[src/rtl/lut_product_arbiter.sv]
// lut_product_arbiter
//   Shares one programmable lookup table of {X, Y} product records between
//   NREQ requesters. Round-robin arbitration accepts at most one lookup per
//   cycle. The response is held in a single registered slot with a
//   valid/ready handshake and is tagged with the id of the granted requester.
//   A config write port rewrites table entries at runtime. A config write
//   blocks any grant in the same cycle.
//
// Ports
//   CLK, ASYNCRESET       clock (rising edge), async active-high reset
//   req_valid/req_addr    per-requester lookup request and address
//   req_ready             combinational one-hot (or zero) grant
//   rsp_valid/rsp_ready   response slot handshake
//   rsp_X/rsp_Y/rsp_id    looked-up record and granted requester index
//   cfg_we/cfg_addr/
//   cfg_X/cfg_Y           table write port
//   lookup_cnt            saturating count of accepted lookups
//                         (present only when LUT_ARB_STATS_EN is defined)
//   busy                  mirrors rsp_valid
//
// Optional feature macro: LUT_ARB_STATS_EN

module lut_product_arbiter #(
  parameter int unsigned NREQ   = 2,
  parameter int unsigned ADDR_W = 1,
  parameter int unsigned Y_W    = 2,
  parameter logic [(2**ADDR_W)*(1+Y_W)-1:0] INIT = 6'h1E,
  localparam int unsigned ID_W  = (NREQ > 1) ? $clog2(NREQ) : 1
) (
  input  logic                     CLK,
  input  logic                     ASYNCRESET,
  input  logic [NREQ-1:0]          req_valid,
  input  logic [NREQ*ADDR_W-1:0]   req_addr,
  output logic [NREQ-1:0]          req_ready,
  output logic                     rsp_valid,
  input  logic                     rsp_ready,
  output logic                     rsp_X,
  output logic [Y_W-1:0]           rsp_Y,
  output logic [ID_W-1:0]          rsp_id,
  input  logic                     cfg_we,
  input  logic [ADDR_W-1:0]        cfg_addr,
  input  logic                     cfg_X,
  input  logic [Y_W-1:0]           cfg_Y,
`ifdef LUT_ARB_STATS_EN
  output logic [15:0]              lookup_cnt,
`endif
  output logic                     busy
);

  localparam int unsigned EW    = 1 + Y_W;
  localparam int unsigned DEPTH = 2**ADDR_W;

  localparam logic ST_EMPTY = 1'b0;
  localparam logic ST_FULL  = 1'b1;

  logic            state_q, state_d;
  logic [EW-1:0]   table_q [DEPTH];
  logic [ID_W-1:0] rr_ptr_q;
  logic [ID_W-1:0] winner;
  logic            found;
  logic            can_accept;
  logic            accept;
  logic [ADDR_W-1:0] win_addr;
  logic [EW-1:0]   win_entry;

  // Round-robin search starting at rr_ptr_q, wrapping modulo NREQ
  always_comb begin
    int unsigned idx;
    found  = 1'b0;
    winner = '0;
    idx    = 0;
    for (int unsigned k = 0; k < NREQ; k++) begin
      idx = (32'(rr_ptr_q) + k) % NREQ;
      if (!found && req_valid[ID_W'(idx)]) begin
        found  = 1'b1;
        winner = ID_W'(idx);
      end
    end
  end

  // Address of the winning requester
  always_comb begin
    win_addr = '0;
    for (int r = 0; r < int'(NREQ); r++) begin
      if (ID_W'(r) == winner) win_addr = req_addr[r*ADDR_W +: ADDR_W];
    end
  end

  assign win_entry  = table_q[win_addr];
  assign can_accept = !cfg_we && ((state_q == ST_EMPTY) || rsp_ready);
  assign accept     = found && can_accept && !ASYNCRESET;

  // Grant is held low during reset through the accept term
  always_comb begin
    req_ready = '0;
    if (accept) req_ready[winner] = 1'b1;
  end

  // Response slot next state
  always_comb begin
    state_d = state_q;
    case (state_q)
      ST_EMPTY: if (accept) state_d = ST_FULL;
      ST_FULL:  if (rsp_ready && !accept) state_d = ST_EMPTY;
      default:  state_d = ST_EMPTY;
    endcase
  end

  // Slot, pointer, response payload and table storage
  always_ff @(posedge CLK or posedge ASYNCRESET) begin
    if (ASYNCRESET) begin
      state_q  <= ST_EMPTY;
      rr_ptr_q <= '0;
      rsp_X    <= 1'b0;
      rsp_Y    <= '0;
      rsp_id   <= '0;
      for (int i = 0; i < int'(DEPTH); i++) table_q[i] <= INIT[i*EW +: EW];
    end else begin
      state_q <= state_d;
      if (accept) begin
        rr_ptr_q <= (winner == ID_W'(NREQ - 1)) ? '0 : winner + ID_W'(1);
        rsp_X    <= win_entry[EW-1];
        rsp_Y    <= win_entry[Y_W-1:0];
        rsp_id   <= winner;
      end
      // No lookup is accepted while cfg_we is high, so no read/write race
      if (cfg_we) table_q[cfg_addr] <= {cfg_X, cfg_Y};
    end
  end

  assign rsp_valid = (state_q == ST_FULL);
  assign busy      = rsp_valid;

`ifdef LUT_ARB_STATS_EN
  // Saturating accepted-lookup counter
  always_ff @(posedge CLK or posedge ASYNCRESET) begin
    if (ASYNCRESET) begin
      lookup_cnt <= '0;
    end else if (accept && (lookup_cnt != 16'hFFFF)) begin
      lookup_cnt <= lookup_cnt + 16'd1;
    end
  end
`endif

endmodule

[config.mk]
export PLATFORM = ihp-sg13g2
export DESIGN_NAME = lut_product_arbiter
export DESIGN_NICKNAME = d
export VERILOG_FILES = /design/src/rtl/lut_product_arbiter.sv
export SDC_FILE = /design/constraint.sdc
export NUM_CORES = 1
export LEC_CHECK = 0
export BUFFER_PORTS_ARGS = -buffer_cell sg13g2_buf_2
export CAP_MARGIN = 20
export CORE_AREA = 18 18 81 84
export DETAILED_ROUTE_END_ITERATION = 8
export DIE_AREA = 0 0 99 102
export PLACE_DENSITY = 0.51
export SLEW_MARGIN = 20
export SYNTH_ARGS = -nofsm -noshare
export SYNTH_HDL_FRONTEND = slang
export SYNTH_SLANG_ARGS = --single-unit
[constraint.sdc]
create_clock -name CLK -period 2.1 [get_ports CLK]
set_input_delay 0.42 -clock CLK [delete_from_list [all_inputs] [get_ports CLK]]
set_output_delay 0.42 -clock CLK [all_outputs]
set_load 0.02 [all_outputs]
==> run summary, run 1 <==
Outcome: finished clean
DRT Pass-1 Iters: 4
Tmin final: 1.503 ns
Reg clk slew, reported paths: 0.06 ns
Initial antenna violation count: 0
H-tree depth: 1
Via density: 5.338
Setup bufs post-CTS: 0
CTS resizes: 0
WL per Instance: 21.91 um
Startpoint types: input port
CP Max Fanout: 6
Post-synthesis register bit count: 12
Post-layout nets: 94
Syn Nets: 70
Ports: 20
Tot Pwr: 522.1 uW
Reg-to-reg endpoint: rsp_Y[1]$_DFFE_PP0P_
Worst path required time: 1.68 ns
Diode count: 0
# DRC: 0
WL Metal4: 9 um
Pin count of the biggest net entering global routing: 8
Worst Skew: 0.004094 ns
Wl on Metal2: 1033 um
Hold Path End: rsp_X$_DFFE_PP0P_
First-pass GRT wire length: 2952 um
Hold wc startpoint: rsp_X$_DFFE_PP0P_
CTS Hold Bufs: 0
Hold Slack: 0.2893 ns
CTS buffer count: 3
Chip height: 102 um
Reg2Reg Launch Point: rr_ptr_q$_DFFE_PP0P_
Starting DRT DRC Count: 25
Vias after detailed routing: 427
Placer Congestion: 0.4707
Setup CP Type: input port to primary output
Slew Limit Fails: 0
Layout cell share with drive strength beyond 1: 30.00%
GR Overflow Total: 0
Register area share after synthesis: 56.74%
Worst reg-to-reg setup slack: 1.21 ns
Final WL: 1753 um
RSZ-0062 raised after global routing: no
Area Overhead vs Synth: 19.09%
Power per cell area: 423.2 nW/um2
Synth Instances: 58
# Max-Cap Violations: 0
Final setup violation count: 0
Port Buf Inserts: 19
Overall routing resource usage: 2.847%
Type of the worst min-delay path: register to register
Initial Util: 25.84%
Number of clock sinks: 12
Distinct cell type count after synthesis: 15
Core Area: 4010 um2
Die area: 10100 um2
Max-fanout violation count: 0
WL Metal3: 711 um
Critical Path AT: 1.08 ns
Die Span X: 99 um
Clk buf depth: 2
Area of the mapped netlist: 1036 um2
Antenna-violating nets left: 0
Tap Count: 0
Setup TNS: 0 ns
Relative slew margins: 87.57%
Latest clock arrival within the worst-skew pair: 0.16 ns
Number of global-route vias before repair: 477
CP Capture Type: primary output
Fmax: 665.2 MHz
Hold depth: 2
Final Cycle Share: 71.59%
Yosys warning total: 1
Worst reg2reg path depth: 3
DR top layer: Metal4
TritonCTS clock tree: done
Clock root buffer: buf_2
Final hold vios: 0
Worst slew pin tran: 0.3116 ns
VDD IR max: 0.001485 V
Avg Inst Size Synth: 17.86 um2
P_leak: 0.1772 uW
Row count: 17
## power breakdown
part | internal, uW | switching, uW
Clock | 28.6 | 43.1
Sequential | 351 | 13.7
Combinational | 42.0 | 43.3
Total | 422 | 100
## flip-flops by register name (all words and copies together) (netlist names)
name / cells
table_q: 6
rsp_Y: 2
busy: 1
rr_ptr_q: 1
rsp_X: 1
rsp_id: 1
## per-stage QoR
stage               cell area (um2)  setup WS, ns  utilization (%)  std cells
floorplan                      1036        0.8016                -         58
global placement               1207        0.5609            30.09         77
detailed placement             1207        0.5712            30.09         77
CTS                            1234        0.5662            30.77         80
global route                   1234        0.5068            30.77         80
finish                         1234        0.5967            30.77         80
## logic make-up after synthesis
logic type,synth area share [%]
AOI/OAI and AO/OA,12.61
buffers and inverters,3.327
DFF,56.74
muxes,12.26
and+or+nand+nor,15.06
## how the worst max path moves through the flow
stage | from | endpoint | slack [ns] | cells past startpoint
5_1_grt | cfg_we | req_ready[1] | 0.51 | 5
3_3_place_gp | cfg_we | req_ready[1] | 0.56 | 5
3_5_place_dp | cfg_we | req_ready[1] | 0.57 | 5
6_report | cfg_we | req_ready[1] | 0.60 | 5
4_1_cts | cfg_we | req_ready[1] | 0.57 | 5
2_1_floorplan | req_valid[0] | req_ready[0] | 0.80 | 3
## critical path, stage by stage
cell	delay [ns]
buf_2	0.07
nor2_1	0.07
nand3_1	0.22
nor2_1	0.17
buf_2	0.14
## final cells by class
| type | count | area (um2) |
|---|---|---|
| fillers | 280 | 2776 |
| repair buffers | 21 | 186.9 |
| flip-flops and latches | 12 | 587.9 |
| multi-input cells | 41 | 413.7 |
| clock buffers | 3 | 27.22 |
| inverters | 3 | 18.14 |
## layer usage
metal	global-route usage [%]	vias up
Metal1	-	247
Metal2	7.851	178
Metal3	3.939	2
Metal4	0	0
Metal5	0	-
## Yosys cell counts
cell | n | area, um2
dfrbpq_1 | 12 | 587.9
nand2_1 | 11 | 79.83
o21ai_1 | 10 | 90.72
mux2_1 | 7 | 127.0
nor2_1 | 4 | 29.03
a21oi_1 | 3 | 27.22
inv_1 | 2 | 10.89
nand2b_1 | 2 | 18.14
a21o_1 | 1 | 12.70
buf_1 | 1 | 7.258
buf_2 | 1 | 9.072
inv_2 | 1 | 7.258
nand3_1 | 1 | 9.072
nor2b_1 | 1 | 9.072
or2_2 | 1 | 10.89
## layout by cell type, fill, tap and decap left out
cell type / count
nand2b_1: 2
a21o_1: 1
inv_1: 2
o21ai_1: 10
buf_1: 2
nand3_1: 1
dfrbpq_1: 12
nand2_1: 11
a21oi_1: 3
nor2b_1: 1
mux2_1: 7
inv_2: 1
buf_2: 22
nor2_1: 4
or2_2: 1
(Power assumes the default switching activity.)
==> run 2: changes to the inputs <==
clock period = 1.4 ns   (was 2.1 ns; I/O delays follow)
==> run summary, run 2 (synthesis results as in run 1) <==
Number of clock sinks: 12 (unchanged)
Biggest regs: table_q: 6 flops, rsp_Y: 2 flops
Dpl ws: 0.2066 ns (-0.3647 ns)
Initial Util: 25.84% (unchanged)
RSZ-0062 raised after global routing: no
Outcome: finished clean
# DRC: 0 (unchanged)
P_leak: 0.1761 uW (-0.61%)
Final WL: 1762 um (+0.51%)
WL per Instance: 21.75 um (-0.73%)
Chip height: 102 um (unchanged)
Post-layout nets: 95 (+1.1%)
Final setup violation count: 0 (unchanged)
Number of global-route vias before repair: 453 (-5.0%)
Die area: 10100 um2 (unchanged)
Ports: 20 (unchanged)
H-tree depth: 1 (unchanged)
Worst Skew: 0.0005258 ns (-0.003568 ns)
GR Overflow Total: 0 (unchanged)
Max-fanout violation count: 0 (unchanged)
Reg clk slew, reported paths: 0.06 ns (about the same)
Starting DRT DRC Count: 21 (-16%)
# Max-Cap Violations: 0 (unchanged)
Latest clock arrival within the worst-skew pair: 0.16 ns (about the same)
TritonCTS clock tree: done
Worst path required time: 1.12 ns (-0.56 ns)
Die Span X: 99 um (unchanged)
Final setup margin: 0.1960 ns (-0.4007 ns)
Slew Limit Fails: 0 (unchanged)
Final hold vios: 0 (unchanged)
Antenna-violating nets left: 0 (unchanged)
Overall routing resource usage: 2.785% (-0.063 points)
Sequential cell area: 587.9 um2 (unchanged)
Diode count: 0 (unchanged)
Worst slew pin tran: 0.2264 ns (-0.08520 ns)
Fillers: 284 (+1.4%)
Setup CP Type: input port to primary output
Power per cell area: 631.2 nW/um2 (+49%)
Port Buf Inserts: 19 (unchanged)
CTS Hold Bufs: 0 (unchanged)
Placer Congestion: 0.4927 (+4.7%)
Vias after detailed routing: 416 (-2.6%)
Relative slew margins: 90.97% (+3.4 points)
VDD IR max: 0.002565 V (+73%)
Area Overhead vs Synth: 19.79%
Top reg by flops: table_q
Multi-input gate area: 413.7 um2 (unchanged)
Hold depth: 2 (unchanged)
First-pass GRT wire length: 2858 um (-3.2%)
Gr busiest metal: Metal2
CTS resizes: 0 (unchanged)
Commonest non-fill, non-tap cell in the layout: buf_2
Grt Metal4 use: 0% (unchanged)
Critical Path AT: 0.92 ns (-0.16 ns)
Final Cycle Share: 86.00%
Core Area: 4010 um2 (unchanged)
Setup bufs post-CTS: 0 (unchanged)
CP Capture Type: primary output
Metal2 global-route usage: 7.804% (-0.047 points)
Via density: 5.136 (-3.8%)
Metal3 usage: 3.753% (-0.19 points)
Layout cell share with drive strength beyond 1: 29.63% (-0.37 points)
Tap Count: 0 (unchanged)
Most frequent cells in the layout: buf_2, dfrbpq_1, nand2_1
DRT Pass-1 Iters: 2 (-2)
Startpoint types: input port
Pin count of the biggest net entering global routing: 9 (+1)
Type of the worst min-delay path: input port to register
Row count: 17 (unchanged)
Tmin final: 1.204 ns
Hold Slack: 0.2551 ns (-0.03425 ns)
Clk buf depth: 2 (unchanged)
Setup TNS: 0 ns (unchanged)
Fmax: 830.5 MHz
Clock root buffer: buf_2
CTS buffer count: 3 (unchanged)
CP Max Fanout: 6 (unchanged)
Max FFs per register: 6 (unchanged)
Worst reg2reg path depth: 4 (+1)
Initial antenna violation count: 0 (unchanged)
==> run 2: where the power goes <==
part,switching [uW],internal (uW),total [uW]
logic,65.4,63.7,129
clock network,64.4,42.8,107
registers,19.9,527,547
==> run 2: per-layer routing <==
layer,up-vias,routed length (um)
Metal1,249,-
Metal2,163,1064
Metal3,4,679
Metal4,0,18
Metal5,-,0
==> run 2: metrics by stage <==
step / instances / utilization, % / instance area (um2) / total power, uW
6_report: 81 / 30.95 / 1241 / 783.4
3_3_place_gp: 78 / 30.27 / 1214 / 685.0
4_1_cts: 81 / 30.95 / 1241 / 793.9
3_5_place_dp: 78 / 30.27 / 1214 / 687.5
5_1_grt: 81 / 30.95 / 1241 / 822.8
2_1_floorplan: 58 / - / 1036 / 633.3
==> run 2: critical path, stage by stage <==
cell	delay, ns
buf_2	0.07
nor2_1	0.07
nand3_1	0.21
nor2_1	0.16
buf_2	0.14
==> run 2: cell type report <==
cell class | instances | area share (%)
repair buffers | 22 | 15.64
clock buffers | 3 | 2.193
flip-flops and latches | 12 | 47.37
inverters | 3 | 1.462
multi-input cells | 41 | 33.33
==> run 2: final timing paths <==
| kind | slack (ns) | to | start |
|---|---|---|---|
| setup / recovery | 0.20 | req_ready[1] | cfg_we |
| hold / removal | 0.26 | table_q[1]$_DFFE_PP1P_ | cfg_Y[1] |
| setup reg to reg | 0.55 | rsp_Y[1]$_DFFE_PP0P_ | rr_ptr_q$_DFFE_PP0P_ |
| hold reg to reg | 0.29 | rsp_Y[0]$_DFFE_PP0P_ | rsp_Y[0]$_DFFE_PP0P_ |
| max in group asynchronous | 0.70 | rsp_id$_DFFE_PP0P_ | ASYNCRESET |
| min in group asynchronous | 0.40 | table_q[5]$_DFFE_PP1P_ | ASYNCRESET |
==> run 3: changes to the inputs <==
PLACE_DENSITY = unset   (was 0.51)
==> run summary, run 3 (synthesis results as in run 1) <==
Post-layout nets: 95 (unchanged)
Wl on Metal2: 909 um (-15%)
Most frequent cells in the layout: buf_2, dfrbpq_1, nand2_1
CP Cell Sequence: buf_2 -> nor2_1 -> nand3_1 -> nor2_1 -> buf_2
Worst reg2reg path depth: 4 (unchanged)
Clk buf depth: 2 (unchanged)
Reg clk slew, reported paths: 0.06 ns (about the same)
Final WL: 1730 um (-1.8%)
Starting DRT DRC Count: 33 (+57%)
Commonest non-fill, non-tap cell in the layout: buf_2
# DRC: 0 (unchanged)
Power per cell area: 629.7 nW/um2 (-0.24%)
Final Cycle Share: 84.03% (-2.0 points)
Overall routing resource usage: 2.660% (-0.13 points)
Top reg by flops: table_q
Max FFs per register: 6 (unchanged)
Placer Congestion: 0.5046 (+2.4%)
Layout cell share with drive strength beyond 1: 29.63% (unchanged)
RSZ-0062 raised after global routing: no
Levels on crit path: 5 (unchanged)
Final setup violation count: 0 (unchanged)
Die area: 10100 um2 (unchanged)
Startpoint types: input port
Die Span X: 99 um (unchanged)
H-tree depth: 1 (unchanged)
Row count: 17 (unchanged)
Setup CP Type: input port to primary output
Max-fanout violation count: 0 (unchanged)
DRT Pass-1 Iters: 3 (+1)
WL per Instance: 21.36 um (-1.8%)
Hold Slack: 0.2580 ns (+0.002921 ns)
Diode count: 0 (unchanged)
WL Metal3: 787 um (+16%)
Vias after detailed routing: 421 (+1.2%)
CTS Hold Bufs: 0 (unchanged)
CP max stage delay: 0.20 ns (about the same)
First-pass GRT wire length: 2721 um (-4.8%)
Chip height: 102 um (unchanged)
Core Area: 4010 um2 (unchanged)
Slew Limit Fails: 0 (unchanged)
Worst path required time: 1.12 ns (about the same)
CTS buffer count: 3 (unchanged)
Latest clock arrival within the worst-skew pair: 0.16 ns (about the same)
Final hold vios: 0 (unchanged)
VDD IR max: 0.002314 V (-9.8%)
Pin count of the biggest net entering global routing: 8 (-1)
Number of global-route vias before repair: 444 (-2.0%)
Hold depth: 2 (unchanged)
Via density: 5.198 (+1.2%)
Antenna-violating nets left: 0 (unchanged)
TritonCTS clock tree: done
Top Family by Delay on Critical Path: simple AND/OR/NAND/NOR gates
Number of clock sinks: 12 (unchanged)
Area Overhead vs Synth: 19.79% (unchanged)
Setup bufs post-CTS: 0 (unchanged)
Critical Path AT: 0.90 ns (-0.02 ns)
CP Max Fanout: 6 (unchanged)
# Max-Cap Violations: 0 (unchanged)
Biggest regs: table_q: 6 flops, rsp_Y: 2 flops
Setup TNS: 0 ns (unchanged)
Tap Count: 0 (unchanged)
Port Buf Inserts: 19 (unchanged)
Fmax: 850.0 MHz (+2.3%)
WL Metal4: 34 um (+89%)
CTS resizes: 0 (unchanged)
GR Overflow Total: 0 (unchanged)
Initial antenna violation count: 0 (unchanged)
Slowest stage cell, crit path: nand3_1
Relative slew margins: 92.10% (+1.1 points)
Worst slew pin tran: 0.1981 ns (-0.02834 ns)
Type of the worst min-delay path: input port to register
CP Capture Type: primary output
Clock root buffer: buf_2
Ports: 20 (unchanged)
Worst Skew: 0.001936 ns (+0.001410 ns)
Initial Util: 25.84% (unchanged)
Outcome: finished clean
P_leak: 0.1773 uW (+0.67%)
Crit path buffers/inverters: 2 (unchanged)
Tmin final: 1.176 ns (-0.02757 ns)
==> run 3: final timing paths <==
path,from,end,slack [ns]
max,cfg_we,req_ready[1],0.22
min reg2reg,rsp_Y[1]$_DFFE_PP0P_,rsp_Y[1]$_DFFE_PP0P_,0.29
max in group asynchronous,ASYNCRESET,rsp_Y[0]$_DFFE_PP0P_,0.70
min,cfg_X,table_q[5]$_DFFE_PP1P_,0.26
min in group asynchronous,ASYNCRESET,table_q[5]$_DFFE_PP1P_,0.45
max reg2reg,rr_ptr_q$_DFFE_PP0P_,rsp_Y[0]$_DFFE_PP0P_,0.55
==> run 3: where the power goes <==
part / switching (uW) / internal, uW / total [uW]
combinational: 65.8 / 63.7 / 130
clock: 63.2 / 42.8 / 106
sequential: 18.9 / 527 / 546
total: 148 / 634 / 782
==> run 3: final cells by class <==
type                            count  area [um2]
Fill cell                         279        2769
Multi-Input combinational cell     41       413.7
Sequential cell                    12       587.9
Inverter                            3       18.14
Timing Repair Buffer               22       194.1
Clock buffer                        3       27.22
==> run 3: through the flow <==
step / setup WS [ns] / instances / cell area [um2] / util (%) / power [uW]
floorplan: 0.3816 / 58 / 1036 / - / 633.3
global placement: 0.2378 / 78 / 1214 / 30.27 / 683.1
detailed placement: 0.2049 / 78 / 1214 / 30.27 / 686.9
CTS: 0.2022 / 81 / 1241 / 30.95 / 791.7
global route: 0.1083 / 81 / 1241 / 30.95 / 824.8
finish: 0.2235 / 81 / 1241 / 30.95 / 781.5
==> run 3: routing by layer <==
layer	track usage, %	part of all wire, %	up-vias
Metal5	0	0	-
Metal3	4.385	45	3
Metal1	-	-	251
Metal2	6.441	53	167
Metal4	0	2.0	0
